<file path="src/rtl/operacional_param.sv">
// Electronic door-lock controller: keypad PIN entry, slot/master matching,
// escalating lockout after failures, auto-relock and door-ajar alarm.
module operacional_param #(
    parameter int N_PINS   = 4,
    parameter int N_DIGITS = 4,
    parameter int TICK_HZ  = 1000
) (
    input  logic                             clk,
    input  logic                             rst,
    input  logic                             key_valid,
    input  logic [3:0]                       key_code,
    input  logic                             sensor_de_contato,
    input  logic                             botao_interno,
    input  logic [N_PINS*(1+4*N_DIGITS)-1:0] pin_table,
    input  logic [4*N_DIGITS-1:0]            master_pin,
    input  logic [15:0]                      tranca_aut_time,
    input  logic [15:0]                      bip_time,
    input  logic                             bip_status,
    input  logic                             setup_end,
    output logic                             tranca,
    output logic                             bip,
    output logic                             setup_on,
    output logic                             lockout,
    output logic [2:0]                       tentativas,
    output logic [3:0]                       match_idx
);

    localparam int SW = 1 + 4*N_DIGITS;
    localparam int BW = 4*N_DIGITS;
    localparam int PW = $clog2(TICK_HZ);
    localparam int CW = $clog2(N_DIGITS + 1);

    typedef enum logic [2:0] {
        MONTAR_PIN,
        VERIFICAR,
        ESPERA,
        SETUP,
        DESTRAVADA,
        ABERTA
    } state_t;

    state_t          r_state, w_next;
    logic            r_kv_d;
    logic [BW-1:0]   r_buf;
    logic [CW-1:0]   r_nd;
    logic [PW-1:0]   r_pre;
    logic [15:0]     r_cnt;

    logic            w_press, w_digit, w_clear, w_enter;
    logic            w_tick, w_inc;
    logic [15:0]     w_cnt_next, w_cnt_eff, w_wait;
    logic            w_full, w_is_master, w_slot_hit;
    logic [3:0]      w_slot;

    always_comb begin
        w_press    = key_valid & ~r_kv_d;
        w_digit    = w_press && (key_code <= 4'd9);
        w_clear    = w_press && (key_code == 4'hE);
        w_enter    = w_press && (key_code == 4'hF);
        w_tick     = (r_pre == PW'(TICK_HZ - 1));
        w_inc      = w_tick && (r_cnt != '1);
        w_cnt_next = r_cnt + {15'd0, w_inc};
    end

    // Lowest enabled slot wins; an incomplete buffer never matches anything.
    always_comb begin
        w_full      = (r_nd == CW'(N_DIGITS));
        w_is_master = w_full && (r_buf == master_pin);
        w_slot_hit  = 1'b0;
        w_slot      = '0;
        for (int unsigned i = 0; i < N_PINS; i++) begin
            if (!w_slot_hit && w_full && pin_table[i*SW + SW - 1]
                && (pin_table[i*SW +: BW] == r_buf)) begin
                w_slot_hit = 1'b1;
                w_slot     = 4'(i);
            end
        end
    end

    always_comb begin
        case (tentativas)
            3'd3:    w_wait = 16'd10;
            3'd4:    w_wait = 16'd20;
            3'd5:    w_wait = 16'd30;
            default: w_wait = 16'd1;
        endcase
    end

    always_ff @(posedge clk) begin
        if (rst) r_state <= MONTAR_PIN;
        else     r_state <= w_next;
    end

    // Timed exits compare against the count as it will be after this edge,
    // so the visible dwell is exactly the programmed number of seconds.
    always_comb begin
        w_next = r_state;
        case (r_state)
            MONTAR_PIN: begin
                if (botao_interno)  w_next = DESTRAVADA;
                else if (w_enter)   w_next = VERIFICAR;
            end
            VERIFICAR: begin
                if (w_is_master)     w_next = SETUP;
                else if (w_slot_hit) w_next = DESTRAVADA;
                else                 w_next = ESPERA;
            end
            ESPERA: begin
                if (w_cnt_next >= w_wait) w_next = MONTAR_PIN;
            end
            SETUP: begin
                if (setup_end) w_next = MONTAR_PIN;
            end
            DESTRAVADA: begin
                if (!sensor_de_contato) w_next = ABERTA;
                else if (botao_interno || (w_cnt_next >= tranca_aut_time))
                    w_next = MONTAR_PIN;
            end
            ABERTA: begin
                if (sensor_de_contato) w_next = DESTRAVADA;
            end
            default: w_next = MONTAR_PIN;
        endcase
        w_cnt_eff = (w_next != r_state) ? 16'd0 : w_cnt_next;
    end

    always_ff @(posedge clk) begin
        if (rst) begin
            r_kv_d     <= 1'b0;
            r_buf      <= '0;
            r_nd       <= '0;
            r_pre      <= '0;
            r_cnt      <= '0;
            tentativas <= '0;
            match_idx  <= 4'hF;
            tranca     <= 1'b1;
            bip        <= 1'b0;
            setup_on   <= 1'b0;
            lockout    <= 1'b0;
        end else begin
            r_kv_d <= key_valid;

            if (w_next != r_state) begin
                r_pre <= '0;
                r_cnt <= '0;
            end else begin
                r_pre <= w_tick ? '0 : r_pre + PW'(1);
                r_cnt <= w_cnt_next;
            end

            if (r_state == VERIFICAR || (r_state != ESPERA && w_clear)) begin
                r_buf <= '0;
                r_nd  <= '0;
            end else if (r_state != ESPERA && w_digit) begin
                r_buf <= {r_buf[BW-5:0], key_code};
                if (r_nd != CW'(N_DIGITS)) r_nd <= r_nd + CW'(1);
            end

            if (r_state == VERIFICAR) begin
                if (w_is_master) begin
                    tentativas <= '0;
                    match_idx  <= 4'h8;
                end else if (w_slot_hit) begin
                    tentativas <= '0;
                    match_idx  <= w_slot;
                end else begin
                    tentativas <= (tentativas == 3'd5) ? 3'd5 : tentativas + 3'd1;
                    match_idx  <= 4'hF;
                end
            end

            tranca   <= !(w_next == DESTRAVADA || w_next == ABERTA);
            setup_on <= (w_next == SETUP);
            lockout  <= (w_next == ESPERA);
            bip      <= (w_next == ABERTA) && bip_status && (w_cnt_eff >= bip_time);
        end
    end

endmodule

</file>
<file path="config.mk">
export PLATFORM = ihp-sg13g2
export DESIGN_NAME = operacional_param
export DESIGN_NICKNAME = d
export VERILOG_FILES = /design/src/rtl/operacional_param.sv
export SDC_FILE = /design/constraint.sdc
export NUM_CORES = 1
export LEC_CHECK = 0
export ABC_AREA = 1
export BUFFER_PORTS_ARGS = -buffer_cell sg13g2_buf_2
export CAP_MARGIN = 15
export CORE_UTILIZATION = 32
export DETAILED_ROUTE_END_ITERATION = 8
export MAX_ROUTING_LAYER = Metal4
export PLACE_DENSITY = 0.57
export SLEW_MARGIN = 20
export SYNTH_ARGS = -nofsm -noshare
export SYNTH_HDL_FRONTEND = slang
export SYNTH_SLANG_ARGS = --single-unit
</file>
<file path="constraint.sdc">
create_clock -name clk -period 3.3 [get_ports clk]
set_clock_uncertainty 0.2 [all_clocks]
set_input_delay 0.66 -clock clk [delete_from_list [all_inputs] [get_ports clk]]
set_output_delay 0.66 -clock clk [all_outputs]
set_load 0.01 [all_outputs]
</file>
==> results_dict.tcl, run 1 <==
set metrics [dict create \
    status "finished, violations left" \
    violations "max-fanout violations" \
    peakVddDrop_mv 5.064 \
    tightest_slew_ps 413.2 \
    overflow 0 \
    viasPerCell 5.656 \
    hold_slack_ps 77.78 \
    core_um2 29640 \
    netlist_instances 865 \
    hold-path-endpoint "r_pre[0]$_SDFF_PP0_" \
    yosys.area.top_type "dfrbpq_1" \
    cp_max_fo 5 \
    tap_cells 0 \
    io_pins 138 \
    arrival_ps 2970 \
    netlist_top_cells_count "inv_1 (148), nand2_1 (144), nor2_1 (114), dfrbpq_1 (60), a21oi_1 (44)" \
    hp-start "r_pre[0]$_SDFF_PP0_" \
    vias 6182 \
    p_leak_nw 1117 \
    clk_pin_slew_ps 30 \
    drtIter0Drc 439 \
    synth_most_common_cell "inv_1" \
    numCtsBuffers 17 \
    r2r_cells 27 \
    fin_crit_ps 2993 \
    drv_fanout 1 \
    grt_usage_pct 11.60 \
    rows 45 \
    slew_headroom_pct 83.52 \
    start_kind "flop" \
    reg2reg_from "r_cnt[0]$_SDFF_PP0_" \
    clk_latency_ps 300 \
    ctsLongestPathBuffers 2 \
    start_util_pct 32.97 \
    wl_per_cell_um 25.28 \
    layout-drive-gt1-share_pct 18.48 \
    drv_cap 0 \
    grt_max_degree 17 \
    ys_warn_count 1 \
    ys_ff_latch 60 \
    htreeDepth 4 \
    cp-end-kind "flop" \
    powerDensity_nw_per_um2 193.3 \
    hold_depth 1 \
    synth_area_um2 9772 \
    syn_to_final_growth_pct 25.45 \
    antenna_found_initial 0 \
    first_global_vias 6266 \
    synth_top_area_share_pct 30.08 \
    clkSinkCount 60 \
    final_nets 1218 \
    synth.distinct_cells 32 \
    routed_wl_um 27630 \
    slowest_delay_ps 210 \
    ff2ff_setup_slack_ps 310 \
    gp_congestion 0.6437 \
    cts_root_buffer "buf_8" \
    setup_viol 0 \
    avgSynthCellArea_um2 11.30 \
    fillers 2014 \
    die_y_um 209.8 \
    grt_pass1_wl_um 41510 \
    port_buffers 137 \
    cp_data_required_time_ps 3270 \
    synthFlopType "dfrbpq_1" \
    place_hpwl_um 23290 \
    hold_path_class "flop to flop" \
    dieArea_um2 44000 \
    ff_latch_area_um2 2939 \
    drc 0 \
    die_x_um 209.8 \
    hold_viol_final 0 \
    cp_slowest_cell "dfrbpq_1" \
    synthTopCellsByArea "dfrbpq_1 (30%), nand2_1 (11%), nor2_1 (8.5%)" \
    ant_nets 0 \
    n_antenna_cell 0 \
    cts_tree "built" \
    timing.rr.end "bip$_SDFF_PP0_" \
    max_freq_mhz 334.1 \
    min_period_over_period_pct 90.70 \
    firstDrtPassIters 4 \
    finalMaxSlewViolations 0 \
    path_class "flop to flop" \
    yosysSeqAreaShare_pct 30.08 \
    final_util_pct 41.37 \
    multi_input_area_um2 5763 \
]
[report_power, final]
group,total (W),switching [W],internal [W]
clock,0.00101,0.000279,0.000728
combinational,0.000324,0.000193,0.000131
sequential,0.00104,0.0000254,0.00101
total,0.00237,0.000498,0.00187
[metal layers]
layer / wire length (um) / global-route usage, %
Metal2: 13970 / 20.15
Metal3: 12540 / 13.77
Metal4: 1110 / 0.2202
Metal5: 0 / -
[state kept, by name, summed over array words and instances (netlist names)]
| signal | cells |
|---|---|
| r_buf | 16 |
| tentativas | 3 |
| match_idx | 4 |
| r_state | 3 |
| bip | 1 |
| r_kv_d | 1 |
| r_nd | 3 |
| tranca | 1 |
| lockout | 1 |
| setup_on | 1 |
| r_pre | 10 |
| r_cnt | 16 |
[per-stage QoR]
stage / instance area [um^2] / setup WS (ps) / cells / total power (W) / TNS [ps]
after floorplan: 10200 / 680.2 / 924 / 0.001238 / 0
after global placement: 11400 / 141.4 / 1062 / 0.001360 / 0
after detailed placement: 11400 / 147.9 / 1062 / 0.001359 / 0
after CTS: 12170 / 175.5 / 1083 / 0.002377 / 0
after global routing: 12260 / -50.57 / 1093 / 0.002462 / -50.57
final: 12260 / 306.9 / 1093 / 0.002370 / 0
[kinds of logic after synthesis]
| kind of cell | synth area share (%) |
|---|---|
| compound gates | 11.06 |
| buf+inv | 10.96 |
| flops | 30.08 |
| simple gates | 42.63 |
| xor+xnor | 5.199 |
| other cells | 0.07427 |
[cell usage in the layout, fill, tap and decap left out, drive strengths merged, types with 2 or more instances in the layout]
cell type / netlist / routed
and2: 2 / 2
tiehi: 1 / 60
a221oi: 2 / 2
nand2: 161 / 161
xor2: 21 / 21
nor3: 39 / 39
and4: 2 / 2
a21oi: 47 / 47
nand3b: 8 / 8
nor2b: 16 / 16
nand2b: 23 / 23
o21ai: 42 / 42
inv: 150 / 154
buf: 27 / 192
nand3: 36 / 36
nor2: 126 / 126
nand4: 32 / 32
a22oi: 21 / 21
dfrbpq: 60 / 60
and3: 3 / 3
nor4: 31 / 31
xnor2: 14 / 14
[worst max-delay path, delay by kind of cell (launching register included)]
family                 cells  cell delay (ps)
AOI/OAI and AO/OA          2              120
buffers and inverters      3              270
DFF                        1              210
and+or+nand+nor           22             2070
[final cells by class]
| class | instances | share of cell area (%) |
|---|---|---|
| timing repair buffer | 175 | 12.49 |
| clock buffer | 17 | 6.112 |
| sequential | 60 | 23.98 |
| tie | 60 | 3.552 |
| inverter | 150 | 6.689 |
| multi-input combinational | 627 | 47.00 |
| clock inverter | 4 | 0.1776 |
[timing repair]
action                                  4_1_cts  5_1_grt
hold buffers                                  0        0
setup buffers                                 0       10
endpoints found under the setup margin        0        1
gates resized for setup                       0        2
[worst max-delay path by stage]
stage	start	end	slack [ps]	depth (start not counted)
6_report	r_cnt[0]$_SDFF_PP0_	bip$_SDFF_PP0_	310	27
5_1_grt	r_cnt[0]$_SDFF_PP0_	bip$_SDFF_PP0_	-50	32
4_1_cts	r_pre[0]$_SDFF_PP0_	bip$_SDFF_PP0_	180	25
3_5_place_dp	pin_table[43]	bip$_SDFF_PP0_	150	23
3_3_place_gp	pin_table[43]	bip$_SDFF_PP0_	140	23
2_1_floorplan	master_pin[0]	bip$_SDFF_PP0_	680	18
Power figures use the tool's default switching activity.
==> inputs of run 2 (changes only) <==
Settings changed: PLACE_DENSITY 0.57 to 0.59.
Clock period 3.3 ns to 2.5 ns, I/O delays scaled along.
==> run 2 against run 1 <==
Critical path depth up 9. Sequential power is 31% higher. First-iteration DRC count rose by 1.6%. Final area grew 19%. Combinational power is 75% higher. Count of clock-buffer cells in the layout stayed put. Flip-flop and latch count unchanged. Final cell count up 23%. Routed wire length increased by 6.5%. Critical endpoint unchanged. The run ends with max-fanout violations, negative setup slack unresolved.
==> results_dict.tcl, run 2 (synthesis results as in run 1) <==
set metrics [dict create \
    status "finished, violations left" \
    violations "max-fanout violations, negative setup slack" \
    vias 6955 \
    path_class "flop to flop" \
    core_um2 29640 \
    hold_path_class "flop to flop" \
    rows 45 \
    cp_max_fo 7 \
    layout-drive-gt1-share_pct 21.65 \
    grt_pass1_wl_um 44340 \
    drv_fanout 1 \
    final_common_cell "buf_1" \
    rsz0062_at_grt "yes" \
    placed_area_um2 13450 \
    htreeDepth 4 \
    reg_top3 "r_buf (16), r_cnt (16), r_pre (10)" \
    drc 0 \
    ant_nets 0 \
    n_antenna_cell 0 \
    arrival_ps 2770 \
    hold_viol_final 0 \
    cp_data_required_time_ps 2460 \
    crit_top_cell "nand2_2" \
    top_layer "Metal4" \
    overflow 0 \
    setup_viol 12 \
    max_freq_mhz 356.2 \
    wl_metal2_um 14970 \
    start_kind "flop" \
    clkSinkCount 60 \
    syn_to_final_growth_pct 49.15 \
    route.metal3.wl_um 12910 \
    tap_cells 0 \
    cts_tree "built" \
    ctsLongestPathBuffers 2 \
    tightest_slew_ps 316.4 \
    final_cell_mix "buf_1 (253), buf_2 (162), inv_1 (142)" \
    start_util_pct 32.97 \
    die_y_um 209.8 \
    dieArea_um2 44000 \
    metal4_length_um 1535 \
    cp-end-kind "flop" \
    total_power_w 0.003243 \
    clk_pin_slew_ps 30 \
    place_hpwl_um 25320 \
    cp_slowest_cell "dfrbpq_1" \
    design_area_um2 14580 \
    slowest_delay_ps 190 \
    peakVddDrop_mv 13.14 \
    numCtsBuffers 17 \
    cts_root_buffer "buf_8" \
    slew_headroom_pct 87.38 \
    antenna_found_initial 0 \
    grt_usage_pct 12.23 \
    port_buffers 137 \
    fin_crit_ps 2808 \
    routed_wl_um 29420 \
    final_nets 1474 \
    p_leak_nw 995.2 \
    powerDensity_nw_per_um2 222.5 \
    clk_latency_ps 300 \
    fillers 1929 \
    grt_max_degree 17 \
    cts_hold_buf 0 \
    drv_cap 0 \
    first_global_vias 6784 \
    wl_per_cell_um 21.81 \
    drtIter0Drc 446 \
    die_x_um 209.8 \
    worst_slack_ps -307.7 \
    finalMaxSlewViolations 0 \
    min_period_over_period_pct 112.3 \
    viasPerCell 5.156 \
    gp_congestion 0.6759 \
    io_pins 138 \
    firstDrtPassIters 5 \
]
-- run 2: power breakdown --
group	total [W]	switching (W)	internal, W
registers	0.00136	0.0000207	0.00134
clock network	0.00132	0.000359	0.000960
logic	0.000566	0.000301	0.000265
total	0.00324	0.000681	0.00256
-- run 2: per-layer routing --
| layer | vias up | GRT usage (%) |
|---|---|---|
| Metal2 | 2979 | 21.60 |
| Metal4 | 0 | 0.3102 |
| Metal5 | - | - |
| Metal3 | 218 | 14.20 |
| Metal1 | 3758 | - |
-- run 2: final cells by class --
cell class / instances / area (um^2) / area share (%)
multi-input combinational: 627 / 5939 / 40.74
timing repair buffer: 431 / 3638 / 24.96
sequential: 60 / 2943 / 20.19
inverter: 150 / 849.1 / 5.826
clock buffer: 17 / 749.3 / 5.141
tie: 60 / 435.5 / 2.988
clock inverter: 4 / 21.77 / 0.1494
-- run 2: stage by stage --
step	hold slack (ps)	setup TNS [ps]	worst slack [ps]	instances	utilization, %
6_report	132.2	-1510	-307.7	1349	49.18
3_5_place_dp	128.1	-1430	-358.2	1318	45.37
2_1_floorplan	57.89	-53.12	-53.12	924	-
4_1_cts	135.3	-1114	-316.8	1341	48.12
5_1_grt	152.8	-4579	-557.6	1349	49.18
3_3_place_gp	121.9	-1106	-315.4	1318	45.37
-- run 2: what timing repair did --
item	4_1_cts	5_1_grt
gates cloned	0	0
endpoints found under the setup margin	15	27
gates resized for setup	10	63
pin swaps	5	19
hold endpoints to repair	0	0
setup buffers	2	11
-- run 2: critical path, delay by kind of cell (launching register included) --
kind | cells | cell delay, ps
AOI/OAI and AO/OA | 2 | 110
buffers and inverters | 3 | 260
DFF | 1 | 190
and+or+nand+nor | 31 | 1930
-- run 2: worst paths after layout --
kind         slack [ps]                       start                    endpoint  cells past startpoint
max                -310         r_pre[1]$_SDFF_PP0_              bip$_SDFF_PP0_                     36
min reg2reg         130  tentativas[1]$_SDFFE_PP0P_  tentativas[1]$_SDFFE_PP0P_                      2
min                 130  tentativas[1]$_SDFFE_PP0P_  tentativas[1]$_SDFFE_PP0P_                      2
max reg2reg        -310         r_pre[1]$_SDFF_PP0_              bip$_SDFF_PP0_                     36
==> inputs of run 3 (changes only) <==
Settings changed: PLACE_DENSITY 0.59 to 0.57.
Clock period 2.5 ns to 3.57 ns, I/O delays scaled along.
==> run 3 against run 2 <==
The run ends with max-fanout violations unresolved. Sequential share of layout area up 4.0 points. Global-route usage decreased by 0.46 points. Combinational power fell by 49%.
==> results_dict.tcl, run 3 (synthesis results as in run 1) <==
set metrics [dict create \
    status "finished, violations left" \
    violations "max-fanout violations" \
    overflow 0 \
    net-switching-power_w 0.0004622 \
    pwr-share-comb_pct 13.2 \
    n_antenna_cell 0 \
    cp_max_fo 7 \
    die_x_um 209.8 \
    clkSinkCount 60 \
    routed_wl_um 27950 \
    first_global_vias 6316 \
    syn_to_final_growth_pct 24.32 \
    r2r_cells 25 \
    wl_per_cell_um 25.88 \
    p_leak_nw 1130 \
    hold_path_class "flop to flop" \
    layout-drive-gt1-share_pct 18.33 \
    seqPwrFrac_pct 44.1 \
    vias 6118 \
    slowest_delay_ps 240 \
    htreeDepth 4 \
    power.internal_w 0.001724 \
    antenna_found_initial 0 \
    crit_family "simple AND/OR/NAND/NOR gates" \
    wl_metal2_um 13930 \
    gp_congestion 0.6521 \
    tap_cells 0 \
    timing.rr.end "bip$_SDFF_PP0_" \
    reg2reg_from "r_cnt[3]$_SDFF_PP0_" \
    rows 45 \
    critPathBufInv 4 \
    dp.cells 1057 \
    drc 0 \
    cts_tree "built" \
    grtUsagemetal3_pct 14.30 \
    reg_top3 "r_buf (16), r_cnt (16), r_pre (10)" \
    slew_headroom_pct 76.38 \
    dieArea_um2 44000 \
    port_buffers 137 \
    io_pins 138 \
    ctsLongestPathBuffers 2 \
    placed_area_um2 11360 \
    metal4_length_um 930 \
    fin_crit_ps 3225 \
    ff2ff_setup_slack_ps 340 \
    final_cell_mix "inv_1 (152), nand2_1 (144), buf_2 (139)" \
    design_area_um2 12150 \
    fin_setup_tns_ps 0 \
    clk_latency_ps 300 \
    clk_pin_slew_ps 30 \
    cts_resized 0 \
    path_class "flop to flop" \
    hold_viol_final 0 \
    arrival_ps 3200 \
    tightest_slew_ps 592.3 \
    cp_data_required_time_ps 3540 \
    fin_cells 1080 \
    worst_slack_ps 344.9 \
    rsz0062_at_grt "no" \
    finalMaxSlewViolations 0 \
    grt_pass1_wl_um 42090 \
    drtIter0Drc 308 \
    grt_max_degree 17 \
    cts_root_buffer "buf_8" \
    powerDensity_nw_per_um2 180.0 \
    viasPerCell 5.665 \
    p_sw_share_pct 21.13 \
    pre_cts_slack_ps 269.1 \
    grtUsagemetal4_pct 0.06004 \
    peakVddDrop_mv 10.28 \
    p_clk_share_pct 42.7 \
    busiest_layer "Metal2" \
    start_kind "flop" \
    start_util_pct 32.97 \
    hold-path-endpoint "r_pre[0]$_SDFF_PP0_" \
    max_freq_mhz 310.1 \
    core_um2 29640 \
    final_nets 1205 \
    drv_cap 0 \
    cp-end-kind "flop" \
    numCtsBuffers 17 \
    setup_viol 0 \
    hold_depth 1 \
    ant_nets 0 \
    route.metal3.wl_um 13090 \
    use_metal2_pct 20.19 \
    place_hpwl_um 23520 \
    drv_fanout 1 \
    final_common_cell "inv_1" \
    firstDrtPassIters 4 \
    hp-start "r_pre[0]$_SDFF_PP0_" \
    grt_usage_pct 11.77 \
    min_period_over_period_pct 90.34 \
    die_y_um 209.8 \
    cp_slowest_cell "dfrbpq_1" \
]
==> run 3: final cells by class <==
class	instances	area, um^2
clock buffers	17	749.3
inverters	150	820.1
clock inverters	4	21.77
fillers	1992	17490
repair buffers	162	1428
multi-input cells	627	5755
tie cells	60	435.5
flip-flops and latches	60	2939
==> run 3: routing by layer <==
layer / vias to the layer above / share of wire (%)
Metal3: 141 / 47
Metal1: 3213 / -
Metal5: - / 0
Metal4: 0 / 3.3
Metal2: 2764 / 50
==> run 3: how the worst max path moves through the flow <==
stage | start | to | slack [ps] | depth (start not counted)
finish | r_cnt[3]$_SDFF_PP0_ | bip$_SDFF_PP0_ | 340 | 25
global route | r_pre[7]$_SDFF_PP0_ | bip$_SDFF_PP0_ | 5 | 32
CTS | r_pre[7]$_SDFF_PP0_ | bip$_SDFF_PP0_ | 320 | 22
detailed placement | master_pin[8] | bip$_SDFF_PP0_ | 270 | 19
global placement | master_pin[8] | bip$_SDFF_PP0_ | 370 | 23
floorplan | master_pin[0] | bip$_SDFF_PP0_ | 900 | 18
==> run 3: power groups by stage <==
stage	clock, W	combinational [W]	sequential [W]
final	0.000935	0.000289	0.000964
after global routing	0.000979	0.000321	0.000967
after CTS	0.000947	0.000284	0.000964
after detailed placement	0	0.000283	0.000971
after global placement	0	0.000285	0.000971
after floorplan	0	0.000196	0.000948
==> run 3: worst reg2reg max path: stages (launching register included) <==
cell	delay [ps]
dfrbpq_1	240
inv_1	90
nor3_1	180
and2_1	180
nor2b_1	120
o21ai_1	100
nor2_1	100
xnor2_1	170
nor2_1	70
a21oi_1	80
nand3_1	120
nor3_2	100
nand2_1	90
nand2_2	40
nand3_1	160
nand2_2	80
buf_1	180
buf_1	140
inv_2	40
nand2_1	80
nor2_2	60
a21oi_2	60
nand3_1	120
nor3_1	140
nor3_1	80
a21oi_2	70
==> run 3: repair_timing <==
| action | in CTS | in global routing |
|---|---|---|
| setup endpoints to repair | 0 | 1 |
| setup buffers | 0 | 2 |
| hold buffers | 0 | 0 |
==> run 3: through the flow <==
step | hold slack, ps | utilization (%) | total power, W
floorplan | 57.89 | - | 0.001145
global placement | 71.03 | 38.33 | 0.001256
detailed placement | 74.27 | 38.33 | 0.001254
CTS | 87.76 | 40.93 | 0.002196
global route | 105.5 | 40.99 | 0.002267
finish | 86.61 | 40.99 | 0.002187
